--- config.mk ---
export PLATFORM = ihp-sg13g2
export DESIGN_NAME = ps2_host_tx
export DESIGN_NICKNAME = d
export VERILOG_FILES = /design/src/rtl/ps2_pkg.sv /design/src/rtl/ps2_line_sync.sv /design/src/rtl/ps2_host_tx.sv
export SDC_FILE = /design/constraint.sdc
export NUM_CORES = 1
export LEC_CHECK = 0
export BUFFER_PORTS_ARGS = -buffer_cell sg13g2_buf_1
export CORE_UTILIZATION = 45
export CTS_CLUSTER_DIAMETER = 40
export DETAILED_ROUTE_END_ITERATION = 7
export GPL_TIMING_DRIVEN = 0
export PLACE_DENSITY = 0.64
export SYNTH_ARGS = -nofsm -noshare
export SYNTH_HDL_FRONTEND = slang
export SYNTH_SLANG_ARGS = --single-unit
export TNS_END_PERCENT = 20
--- constraint.sdc ---
create_clock -name clk -period 1.58 [get_ports clk]
set_input_delay 0.316 -clock clk [delete_from_list [all_inputs] [get_ports clk]]
set_output_delay 0.316 -clock clk [all_outputs]
set_load 0.02 [all_outputs]
--- src/rtl/ps2_pkg.sv ---
// ps2_pkg: shared types and constants for the PS/2 host transmit path.
// Latency: n/a (types and constants only).
// Backpressure: n/a.
package ps2_pkg;

    // Host transmitter states
    typedef enum logic [2:0] {
        IDLE     = 3'd0,
        INHIBIT  = 3'd1,
        WAIT_DEV = 3'd2,
        SEND     = 3'd3,
        ACK      = 3'd4,
        WAIT_REL = 3'd5,
        DONE     = 3'd6,
        ERR      = 3'd7
    } tx_state_t;

    // Common keyboard commands and responses
    localparam logic [7:0] CMD_SET_LEDS = 8'hED;
    localparam logic [7:0] CMD_RESET    = 8'hFF;
    localparam logic [7:0] RSP_ACK      = 8'hFA;
    localparam logic [7:0] RSP_RESEND   = 8'hFE;

    // Extra attempts after a NACK or transfer timeout when retry is built in
    localparam int MAX_RETRY = 2;

    // Odd parity: data plus parity bit carries an odd number of ones
    function automatic logic odd_parity(input logic [7:0] d);
        return ~^d;
    endfunction

endpackage

--- src/rtl/ps2_line_sync.sv ---
// ps2_line_sync: 2-flop synchronizers for ps2clk/ps2data plus a falling-edge strobe on the clock.
// Latency: 2 cycles to sync_clk/sync_data, fall fires 2-3 cycles after the raw line drops.
// Backpressure: none; free-running sampler.
module ps2_line_sync (
    input  logic clk,
    input  logic reset,
    input  logic ps2clk_in,
    input  logic ps2data_in,
    output logic sync_clk,
    output logic sync_data,
    output logic fall
);

    logic [1:0] clk_ff;
    logic [1:0] data_ff;
    logic       sync_clk_d;

    // Synchronizer chains; idle lines are pulled up so reset to 1
    always_ff @(posedge clk or negedge reset) begin
        if (!reset) begin
            clk_ff     <= 2'b11;
            data_ff    <= 2'b11;
            sync_clk_d <= 1'b1;
        end else begin
            clk_ff     <= {clk_ff[0], ps2clk_in};
            data_ff    <= {data_ff[0], ps2data_in};
            sync_clk_d <= clk_ff[1];
        end
    end

    assign sync_clk  = clk_ff[1];
    assign sync_data = data_ff[1];
    assign fall      = sync_clk_d & ~sync_clk;

endmodule

--- src/rtl/ps2_host_tx.sv ---
// ps2_host_tx: host-to-device PS/2 command transmitter (inhibit, start, 8 data LSB first, odd parity, stop, ACK).
// Latency: INHIBIT_CYC+1 cycles of inhibit, then paced by the device clock; done/error one cycle after resolution.
// Backpressure: tx_ready low for the whole transfer; tx_valid while busy is dropped, nothing is queued.
// Build option PS2_TX_RETRY_EN: resend on NACK or transfer timeout, up to 2 retries; start timeout never retried.
module ps2_host_tx
    import ps2_pkg::*;
#(
    parameter int INHIBIT_CYC  = 2500,
    parameter int START_TO_CYC = 375000,
    parameter int XFER_TO_CYC  = 50000
) (
    input  logic       clk,
    input  logic       reset,
    input  logic [7:0] tx_data,
    input  logic       tx_valid,
    output logic       tx_ready,
    output logic       busy,
    output logic       tx_done,
    output logic       tx_error,
    input  logic       ps2clk_in,
    input  logic       ps2data_in,
    output logic       ps2clk_oe,
    output logic       ps2data_oe
);

    // One timer serves inhibit, start timeout and transfer timeout; size it for the largest
    localparam int TMAX = (START_TO_CYC > XFER_TO_CYC)
                        ? ((START_TO_CYC > INHIBIT_CYC) ? START_TO_CYC : INHIBIT_CYC)
                        : ((XFER_TO_CYC > INHIBIT_CYC) ? XFER_TO_CYC : INHIBIT_CYC);
    localparam int TW = $clog2(TMAX + 1);

    localparam logic [TW-1:0] INH_LAST   = TW'(INHIBIT_CYC);
    localparam logic [TW-1:0] START_LAST = TW'(START_TO_CYC - 1);
    localparam logic [TW-1:0] XFER_LAST  = TW'(XFER_TO_CYC - 1);

    logic          sync_clk;
    logic          sync_data;
    logic          fall;

    tx_state_t     state;
    tx_state_t     state_nxt;
    tx_state_t     fail_st;
    logic [TW-1:0] timer;
    logic          timer_clr;
    logic [3:0]    bitcnt;
    logic [3:0]    bit_idx;
    logic [8:0]    frame;      // {parity, data}; kept intact so a retry can resend it
    logic          retry_ok;
    logic          inh_end;
    logic          start_to;
    logic          xfer_to;

    ps2_line_sync u_sync (
        .clk        (clk),
        .reset      (reset),
        .ps2clk_in  (ps2clk_in),
        .ps2data_in (ps2data_in),
        .sync_clk   (sync_clk),
        .sync_data  (sync_data),
        .fall       (fall)
    );

    assign inh_end  = (timer == INH_LAST);
    assign start_to = (timer == START_LAST);
    assign xfer_to  = (timer == XFER_LAST);
    assign bit_idx  = bitcnt - 4'd1;

`ifdef PS2_TX_RETRY_EN
    logic [1:0] tries;

    assign retry_ok = (tries != 2'(MAX_RETRY));

    // Count resends of the current byte; a fresh request starts over
    always_ff @(posedge clk or negedge reset) begin
        if (!reset) begin
            tries <= 2'd0;
        end else if (state == IDLE && tx_valid) begin
            tries <= 2'd0;
        end else if (state_nxt == INHIBIT && (state inside {SEND, ACK, WAIT_REL})) begin
            tries <= tries + 2'd1;
        end
    end
`else
    assign retry_ok = 1'b0;
`endif

    // Where a NACK or transfer timeout leads: another attempt, or give up
    assign fail_st = retry_ok ? INHIBIT : ERR;

    // State register
    always_ff @(posedge clk or negedge reset) begin
        if (!reset) begin
            state <= IDLE;
        end else begin
            state <= state_nxt;
        end
    end

    // Next-state logic; transfer timeout outranks bit/ack events
    always_comb begin
        state_nxt = state;
        case (state)
            IDLE:     if (tx_valid) state_nxt = INHIBIT;
            INHIBIT:  if (inh_end) state_nxt = WAIT_DEV;
            WAIT_DEV: begin
                if (fall)          state_nxt = SEND;
                else if (start_to) state_nxt = ERR;
            end
            SEND: begin
                if (xfer_to)                     state_nxt = fail_st;
                else if (fall && bitcnt == 4'd10) state_nxt = ACK;
            end
            ACK: begin
                if (xfer_to)        state_nxt = fail_st;
                else if (sync_data) state_nxt = fail_st;
                else                state_nxt = WAIT_REL;
            end
            WAIT_REL: begin
                if (xfer_to)                    state_nxt = fail_st;
                else if (sync_clk && sync_data) state_nxt = DONE;
            end
            DONE:     state_nxt = IDLE;
            ERR:      state_nxt = IDLE;
            default:  state_nxt = IDLE;
        endcase
    end

    // Timer restarts on entry to INHIBIT, WAIT_DEV and SEND; runs on through ACK and WAIT_REL
    assign timer_clr = (state_nxt != state) && (state_nxt inside {INHIBIT, WAIT_DEV, SEND});

    // Timer, bit counter and frame capture
    always_ff @(posedge clk or negedge reset) begin
        if (!reset) begin
            timer  <= '0;
            bitcnt <= 4'd0;
            frame  <= 9'd0;
        end else begin
            if (timer_clr || (state inside {IDLE, DONE, ERR})) begin
                timer <= '0;
            end else begin
                timer <= timer + TW'(1);
            end

            if (state == IDLE && tx_valid) begin
                frame  <= {odd_parity(tx_data), tx_data};
                bitcnt <= 4'd0;
            end else if (state == WAIT_DEV && fall) begin
                bitcnt <= 4'd1;
            end else if (state == SEND && fall) begin
                bitcnt <= bitcnt + 4'd1;
            end
        end
    end

    // Outputs decoded from state; bitcnt n in SEND means frame bit n-1 is on the wire
    always_comb begin
        tx_ready   = 1'b0;
        busy       = 1'b1;
        tx_done    = 1'b0;
        tx_error   = 1'b0;
        ps2clk_oe  = 1'b0;
        ps2data_oe = 1'b0;
        case (state)
            IDLE: begin
                tx_ready = 1'b1;
                busy     = 1'b0;
            end
            INHIBIT: begin
                ps2clk_oe  = 1'b1;
                ps2data_oe = inh_end;
            end
            WAIT_DEV: ps2data_oe = 1'b1;
            SEND: begin
                if (bitcnt >= 4'd1 && bitcnt <= 4'd9) begin
                    ps2data_oe = ~frame[bit_idx];
                end
            end
            DONE:    tx_done  = 1'b1;
            ERR:     tx_error = 1'b1;
            default: ;
        endcase
    end

endmodule

==> results of run 1 <==
final timing paths:
check | end | start | slack, ns | cells past startpoint
max reg2reg | timer[16] | timer[18] | 0.04 | 10
max | ps2data_oe | timer[18] | 0.01 | 7
min reg2reg | u_sync.data_ff[1] | u_sync.data_ff[0] | 0.19 | 0
min | u_sync.clk_ff[0] | ps2clk_in | 0.19 | 2
max in group asynchronous | timer[12] | reset | 0.62 | 4
min in group asynchronous | timer[18] | reset | 0.40 | 2
layer usage:
layer   vias up  share of wire, %  GRT usage [%]
Metal1      884                 -              -
Metal3       24                47           9.52
Metal4        2               1.6              0
Metal2      728                51           13.4
Metal5        -              0.23              0
report_power, final:
part	switching (mW)	internal, mW
Clock	0.218	0.208
Combinational	0.0269	0.0189
Sequential	0.00156	1.35
state kept, by name (all words and copies together) (netlist names):
signal             flops
u_sync.sync_clk_d      1
state                  3
u_sync.clk_ff          2
u_sync.data_ff         2
bitcnt                 4
timer                 19
frame                  9
through the flow:
| step | worst slack (ns) | area (um2) |
|---|---|---|
| floorplan | 0.361 | 3850 |
| global placement | 0.0615 | 3980 |
| detailed placement | -0.150 | 4090 |
| CTS | -0.0315 | 4260 |
| global route | -0.0766 | 4350 |
| finish | 0.0134 | 4350 |
cell families (layout without fill, tap and decap cells):
| kind of cell | after synthesis | after routing | share of synthesized area, % |
|---|---|---|---|
| compound gates | 24 | 24 | 5.94 |
| simple gates | 105 | 105 | 24.7 |
| flops | 40 | 40 | 50.9 |
| xor+xnor | 26 | 26 | 9.81 |
| mux | 10 | 10 | 5.24 |
| buf+inv | 17 | 66 | 3.40 |
cell type report:
| cell class | count | area, um2 | share of cell area [%] |
|---|---|---|---|
| clock buffers | 9 | 131 | 3.00 |
| plain buffers | 6 | 68.9 | 1.58 |
| multi-input cells | 165 | 1770 | 40.8 |
| flip-flops and latches | 40 | 1980 | 45.4 |
| repair buffers | 41 | 348 | 8.00 |
| inverters | 10 | 54.4 | 1.25 |
placed cells by master (no fill, tap or decap):
cell type / synthesis / layout
nor2b_1: 4 / 4
buf_8: 1 / 3
a21oi_1: 9 / 7
dfrbpq_2: 0 / 9
or2_1: 2 / 2
nor3_2: 0 / 1
and3_1: 2 / 2
xor2_1: 8 / 8
xnor2_1: 18 / 18
nand2b_1: 12 / 12
a22oi_1: 1 / 1
inv_1: 10 / 10
a21o_1: 1 / 1
dfrbpq_1: 40 / 31
and2_1: 4 / 4
nand2_1: 14 / 14
o21ai_1: 12 / 12
nor4_1: 4 / 4
a21oi_2: 0 / 2
nand3_1: 9 / 9
mux4_1: 1 / 1
nor2_1: 33 / 33
mux2_1: 9 / 9
nand3b_1: 3 / 3
buf_4: 1 / 12
or3_1: 1 / 1
nand4_1: 9 / 9
buf_2: 1 / 3
a221oi_1: 1 / 1
nor3_1: 4 / 3
or4_1: 2 / 2
buf_1: 4 / 38
nor4_2: 2 / 2
worst max-delay path, stage by stage (launching register included):
cell	delay [ns]
dfrbpq_2	0.20
nor4_2	0.14
nand4_1	0.16
buf_2	0.12
nor3_2	0.12
a22oi_1	0.09
a21oi_2	0.09
buf_8	0.10
timing repair:
item	CTS	global route
setup endpoints to repair	9	9
gates resized for setup	7	16
pin swaps	1	4
setup buffers	2	6
==> run summary, run 1 <==
Synth cell types - 30
Sink Count - 40
Synth area leader - dfrbpq_1
CP startpoint kind - flip-flop
Avg Cell Area, Syn - 17.3 um2
Crit Path Category - reg -> out
Final Routed Wirelength - 6010 um
Metal3 wire len - 2840 um
Synth-to-layout area growth - 13.2%
Tightest Pin Transition - 0.402 ns
Die Wd - 127 um
Outcome - finished, final reports clean
Die area - 16200 um2
Drt first pass iters - 4
Syn_nets - 235
Htree depth - 3
Final Instance Count excl. Fillers - 271
Max-fanout violation count - 0
Clk Latency, worst-skew pair - 0.23 ns
Synthesized cell area - 3850 um2
First-pass GRT wire length - 10000 um
Predominant post-synthesis flop cell - dfrbpq_1
# placed instances - 255
Max Transition Viols Final - 0
Initial drt markers - 75
Fillcell total - 479
CTS tree - done
I/O pins - 19
Synth top area cells - dfrbpq_1 51%, xnor2_1 6.8%, nor2_1 6.2%, mux2_1 4.2%, xor2_1 3.0%
Input/output buffers - 18
Hold Path Class - in -> reg
CP max FO - 3
CTS Root Cell - buf_4
Clock tree buffer depth - 2
Seq cells post-synth - 40
Fin util - 52.1%
CTS buffer count - 9
Post-DP HPWL - 4430 um
Core area - 8360 um2
Vias - 1638
DRC - 0
Max Cap Viol - 0
Synth warn - 1
Seq/Total Area, Yosys - 50.9%
Final Setup Violations - 0
Final ANT Viol Nets - 0
Final nets - 286
RSZ-0062 raised after global routing - true
Clock skew - 0.00420 ns
Fin crit share - 99.2%
GRT overflow - 0
DR WL Metal4 - 96 um
Pwr Total - 1.83 mW
Max-slew headroom - 84.0%
Crit end category - output pin
# diodes - 0
Initial Utilization - 46.0%
Die Y - 127 um
Synth Instances - 222
Row count - 24
Final hold violations - 0
Synth cell count leaders - 40 x dfrbpq_1, 33 x nor2_1, 18 x xnor2_1
Post-route minimum period - 1.57 ns
Leakage - 269 nW
Synth top area share - 50.9%
Clk pin slew, worst setup/hold paths - 0.04 ns
WP data required - 1.26 ns
Largest net degree at the start of global routing - 9
Worst Hold Slack - 0.192 ns
Global placement routability congestion - 0.469
Max Fclk - 0.638 GHz
Share of layout cells above drive strength 1 - 11.8%
# hold bufs at CTS - 0
Antenna violations before repair - 0
Vias in the first global route - 1752
Vias per std cell - 6.04
Setup_tns - 0 ns
Worst vdd ir - 3.85 mV
WL/cell - 22.2 um
CP Data Arrival Time - 1.25 ns
Tot GR Track Use - 5.62%
Most numerous cell in the Yosys netlist - dfrbpq_1
TAP cells - 0
Power Dens Cells - 419 nW/um2
Routed length on Metal2 - 3060 um
Power figures use the tool's default switching activity.
==> run 2: changes to the inputs <==
--- a/config.mk
+++ b/config.mk
@@ -6,9 +6,11 @@
 export NUM_CORES = 1
 export LEC_CHECK = 0
 export BUFFER_PORTS_ARGS = -buffer_cell sg13g2_buf_1
+export CORE_MARGIN = 20
 export CORE_UTILIZATION = 45
 export CTS_CLUSTER_DIAMETER = 40
 export DETAILED_ROUTE_END_ITERATION = 7
+export GPL_ROUTABILITY_DRIVEN = 0
 export GPL_TIMING_DRIVEN = 0
 export PLACE_DENSITY = 0.64
 export SYNTH_ARGS = -nofsm -noshare
==> run summary, run 2 (synthesis gave the netlist of run 1 again) <==
Row count - 23 (-4.2%)
Reg2Reg Depth - 10 (unchanged)
I/O pins - 19 (unchanged)
Worst Hold Slack - 0.190 ns (-0.00117 ns)
CTS tree - done
Post-DP HPWL - 4670 um (+5.5%)
Clock skew - 0.00615 ns (+0.00195 ns)
WP data required - 1.26 ns (about the same)
Sw frac - 13.6% (+0.16 points)
# diodes - 0 (unchanged)
Vias in the first global route - 1734 (-1.0%)
Sequential Power Share - 74.0% (about the same)
Fin crit share - 99.2% (about the same)
Outcome - finished, final reports clean
Max Cap Viol - 0 (unchanged)
Htree depth - 3 (unchanged)
DRC - 0 (unchanged)
Most frequent cells in the layout - 42 x buf_1, 33 x nor2_1, 33 x dfrbpq_1, 18 x xnor2_1, 14 x nand2_1
Drt first pass iters - 4 (unchanged)
Antenna violations before repair - 0 (unchanged)
RSZ-0062 raised after global routing - true
Post-route minimum period - 1.57 ns (+0.000324 ns)
Final Routed Wirelength - 6320 um (+5.1%)
Worst Hold Path Cells - 2 (unchanged)
# hold bufs at CTS - 0 (unchanged)
Clk pin slew, worst setup/hold paths - 0.04 ns (about the same)
Max Fclk - 0.638 GHz (about the same)
Power Dens Cells - 419 nW/um2 (-0.21%)
Core area - 8010 um2 (-4.2%)
Largest net degree at the start of global routing - 9 (unchanged)
Final ANT Viol Nets - 0 (unchanged)
Vias per std cell - 6.17 (+2.0%)
Sink Count - 40 (unchanged)
Max-fanout violation count - 0 (unchanged)
Sw Pwr - 0.249 mW (+1.4%)
Clock power share - 23.5% (+0.2 points)
Pwr Total - 1.83 mW (+0.17%)
Int Pwr - 1.58 mW (about the same)
Input/output buffers - 18 (unchanged)
Regs by FF count - timer: 19 flops, frame: 9 flops, bitcnt: 4 flops
Most common cell after layout, fill and taps aside - buf_1
TAP cells - 0 (unchanged)
Worst vdd ir - 3.08 mV (-20%)
Initial drt markers - 80 (+6.7%)
CTS buffer count - 9 (unchanged)
Largest register FFs - 19 (unchanged)
Multi-input gate area - 1770 um2 (unchanged)
WL/cell - 23.1 um (+3.9%)
Final hold violations - 0 (unchanged)
Initial Utilization - 48.0% (+2.0 points)
Vias - 1690 (+3.2%)
Setup WS post-layout - 0.0131 ns (-0.000324 ns)
Tot GR Track Use - 5.26% (-0.36 points)
Clock tree buffer depth - 2 (unchanged)
CTS Root Cell - buf_4
Reg2Reg Setup Slack - 0.06 ns (+0.02 ns)
Crit end category - output pin
Clk Latency, worst-skew pair - 0.23 ns (about the same)
Logic pwr share - 2.5% (about the same)
Synth-to-layout area growth - 13.6%
Leakage - 245 nW (-8.9%)
Hold Path Class - in -> reg
CP Data Arrival Time - 1.25 ns (about the same)
Crit Path Category - reg -> out
Share of layout cells above drive strength 1 - 10.6% (-1.2 points)
Top reg by flops - timer
Final Setup Violations - 0 (unchanged)
Fillcell total - 456 (-4.8%)
Die area - 17500 um2 (+8.0%)
Final nets - 289 (+1.0%)
Max-slew headroom - 83.8% (-0.19 points)
Place WS - -0.173 ns (-0.0230 ns)
Die Y - 132 um (+3.9%)
CP max FO - 5 (+2)
Max Transition Viols Final - 0 (unchanged)
GRT overflow - 0 (unchanged)
Die Wd - 132 um (+3.9%)
First-pass GRT wire length - 10200 um (+1.8%)
Setup_tns - 0 ns (unchanged)
Tightest Pin Transition - 0.407 ns (+0.00469 ns)
FF/Latch Area - 1970 um2 (-0.18%)
CP startpoint kind - flip-flop
-- run 2: cell types whose count changed in the layout (fill, tap and decap cells not counted) --
cell / before / now
dfrbpq_2: 9 / 7
buf_1: 38 / 42
dfrbpq_1: 31 / 33
buf_2: 3 / 2
-- run 2: path summary, 6_finish.rpt --
check	start	endpoint
max	timer[16]	ps2data_oe
min	ps2clk_in	u_sync.clk_ff[0]
max reg2reg	timer[16]	timer[16]
min reg2reg	u_sync.data_ff[0]	u_sync.data_ff[1]
max in group asynchronous	reset	timer[9]
min in group asynchronous	reset	frame[8]
-- run 2: power groups by stage --
| stage | clock, mW | combinational, mW | sequential [mW] |
|---|---|---|---|
| finish | 0.429 | 0.0465 | 1.35 |
| global route | 0.485 | 0.0511 | 1.35 |
| CTS | 0.442 | 0.0470 | 1.35 |
| detailed placement | 0 | 0.0467 | 1.37 |
| global placement | 0 | 0.0414 | 1.37 |
| floorplan | 0 | 0.0181 | 1.37 |
-- run 2: per-stage QoR --
step	cells	util (%)	area [um2]
floorplan	222	-	3850
global placement	240	49.6	3980
detailed placement	255	51.0	4090
CTS	266	53.3	4270
global route	274	54.5	4370
finish	274	54.5	4370
-- run 2: cell type report --
cell class,count,share of cell area [%]
multi-input combinational,165,40.6
timing repair buffer,43,8.26
buffer,7,1.74
clock buffer,9,2.99
inverter,10,1.25
sequential,40,45.1
-- run 2: layer usage --
| metal | vias up | GRT usage [%] | wire [um] |
|---|---|---|---|
| Metal1 | 896 | - | - |
| Metal2 | 752 | 12.8 | 3130 |
| Metal3 | 42 | 8.73 | 3000 |
| Metal4 | 0 | 0 | 190 |
| Metal5 | - | 0 | 0 |
-- run 2: worst max-delay path: stages (launching register included) --
cell      delay (ns)
dfrbpq_2        0.21
nor4_2          0.12
nand4_1         0.16
buf_2           0.13
nor3_2          0.12
a22oi_1         0.10
a21oi_2         0.09
buf_8           0.10
-- run 2: timing repair --
item	in CTS	in global routing
endpoints found under the setup margin	9	9
gates resized for setup	10	10
pin swaps	2	5
setup buffers	2	8
==> run 3: changes to the inputs <==
==> constraint.sdc (replaced) <==
create_clock -name clk -period 1.58 [get_ports clk]
set_input_delay 0.316 -clock clk [delete_from_list [all_inputs] [get_ports clk]]
set_output_delay 0.316 -clock clk [all_outputs]
set_load 0.01 [all_outputs]
==> run summary, run 3 (synthesis gave the netlist of run 1 again) <==
Outcome - finished, final reports clean
CP startpoint kind - flip-flop
Reg2Reg Setup Slack - 0.06 ns (about the same)
Initial drt markers - 83 (+3.8%)
Leakage - 246 nW (+0.48%)
CTS tree - done
DRC - 0 (unchanged)
Top reg by flops - timer
Sink Count - 40 (unchanged)
Initial Utilization - 48.0% (unchanged)
Hold Path Class - in -> reg
Max-fanout violation count - 0 (unchanged)
Max Transition Viols Final - 0 (unchanged)
Power Dens Cells - 422 nW/um2 (+0.77%)
Vias per std cell - 6.08 (-1.5%)
Input/output buffers - 18 (unchanged)
Core area - 8010 um2 (unchanged)
Setup WS post-layout - 0.0265 ns (+0.0134 ns)
CTS Root Cell - buf_4
First-pass GRT wire length - 10200 um (-0.42%)
I/O pins - 19 (unchanged)
Tot GR Track Use - 5.24% (-0.017 points)
# diodes - 0 (unchanged)
WL/cell - 23.0 um (-0.38%)
Vias - 1653 (-2.2%)
CP max FO - 5 (unchanged)
Most common cell after layout, fill and taps aside - buf_1
Clock skew - 0.00650 ns (+0.000344 ns)
Fin crit share - 98.3% (-0.85 points)
Post-DP HPWL - 4670 um (unchanged)
Die Y - 132 um (unchanged)
Die Wd - 132 um (unchanged)
Drt first pass iters - 4 (unchanged)
Max Cap Viol - 0 (unchanged)
Regs by FF count - timer: 19 flops, frame: 9 flops, bitcnt: 4 flops
Clk Latency, worst-skew pair - 0.23 ns (about the same)
Htree depth - 3 (unchanged)
RSZ-0062 raised after global routing - true
Final Instance Count excl. Fillers - 272 (-0.73%)
Worst Hold Slack - 0.188 ns (-0.00224 ns)
Clock tree buffer depth - 2 (unchanged)
CP Data Arrival Time - 1.24 ns (about the same)
Crit end category - output pin
Final Setup Violations - 0 (unchanged)
Crit Path Category - reg -> out
Final ANT Viol Nets - 0 (unchanged)
Antenna violations before repair - 0 (unchanged)
Pwr Total - 1.83 mW (+0.10%)
Largest register FFs - 19 (unchanged)
Max Fclk - 0.644 GHz (+0.87%)
Worst vdd ir - 3.09 mV (+0.46%)
# placed instances - 255 (unchanged)
Place WS - -0.173 ns (unchanged)
WP data required - 1.26 ns (about the same)
Design Area, Final - 4340 um2 (-0.66%)
Final Routed Wirelength - 6250 um (-1.1%)
Final hold violations - 0 (unchanged)
Post-route minimum period - 1.55 ns (-0.0134 ns)
Max-slew headroom - 84.4% (+0.59 points)
Share of layout cells above drive strength 1 - 10.7% (+0.078 points)
Most frequent cells in the layout - 40 x buf_1, 33 x nor2_1, 33 x dfrbpq_1, 18 x xnor2_1, 14 x nand2_1
Synth-to-layout area growth - 12.8%
Placed instance area - 4090 um2 (unchanged)
Final nets - 287 (-0.69%)
Vias in the first global route - 1726 (-0.46%)
Clk pin slew, worst setup/hold paths - 0.04 ns (about the same)
Tightest Pin Transition - 0.392 ns (-0.0147 ns)
CTS buffer count - 9 (unchanged)
Largest net degree at the start of global routing - 9 (unchanged)
TAP cells - 0 (unchanged)
Die area - 17500 um2 (unchanged)
Row count - 23 (unchanged)
GRT overflow - 0 (unchanged)
[run 3: cell count changes in the layout (fill, tap and decap cells not counted)]
cell | before | now
buf_2 | 2 | 3
buf_8 | 3 | 2
buf_1 | 42 | 40
[run 3: worst max-delay path: stages (launching register included)]
cell,delay (ns)
dfrbpq_2,0.21
nor4_2,0.12
nand4_1,0.17
buf_2,0.13
nor3_2,0.11
a22oi_1,0.10
a21oi_2,0.07
buf_2,0.10
[run 3: final timing paths]
| path | startpoint | endpoint | cells past startpoint |
|---|---|---|---|
| max | timer[16] | ps2data_oe | 7 |
| min | ps2clk_in | u_sync.clk_ff[0] | 2 |
| max reg2reg | timer[16] | timer[16] | 10 |
| min reg2reg | u_sync.data_ff[0] | u_sync.data_ff[1] | 0 |
| max in group asynchronous | reset | timer[0] | 3 |
| min in group asynchronous | reset | frame[8] | 2 |
[run 3: cell type report]
| cell class | count | area [um2] |
|---|---|---|
| inverter | 10 | 54.4 |
| timing repair buffer | 41 | 332 |
| sequential | 40 | 1970 |
| buffer | 7 | 76.2 |
| clock buffer | 9 | 131 |
| fill | 457 | 3670 |
| multi-input combinational | 165 | 1770 |
[run 3: through the flow]
stage          utilization [%]  TNS, ns
2_1_floorplan                -        0
3_3_place_gp              49.6        0
3_5_place_dp              51.0    -1.32
4_1_cts                   53.1        0
5_1_grt                   54.2  -0.0998
6_report                  54.2        0
[run 3: power breakdown]
part	switching [mW]	internal (mW)
Clock	0.222	0.208
Sequential	0.00159	1.35
Combinational	0.0276	0.0189
Total	0.251	1.58
[run 3: routing by layer]
| metal | vias to the layer above | routed length (um) | GRT usage (%) |
|---|---|---|---|
| Metal5 | - | 0 | 0 |
| Metal4 | 0 | 93 | 0 |
| Metal3 | 28 | 2990 | 8.71 |
| Metal2 | 731 | 3170 | 12.7 |
| Metal1 | 894 | - | - |
[run 3: what timing repair did]
item / CTS / global route
pin swaps: 2 / 5
hold buffers: 0 / 0
setup buffers: 1 / 7
resized for setup: 8 / 11
endpoints found under the setup margin: 9 / 9
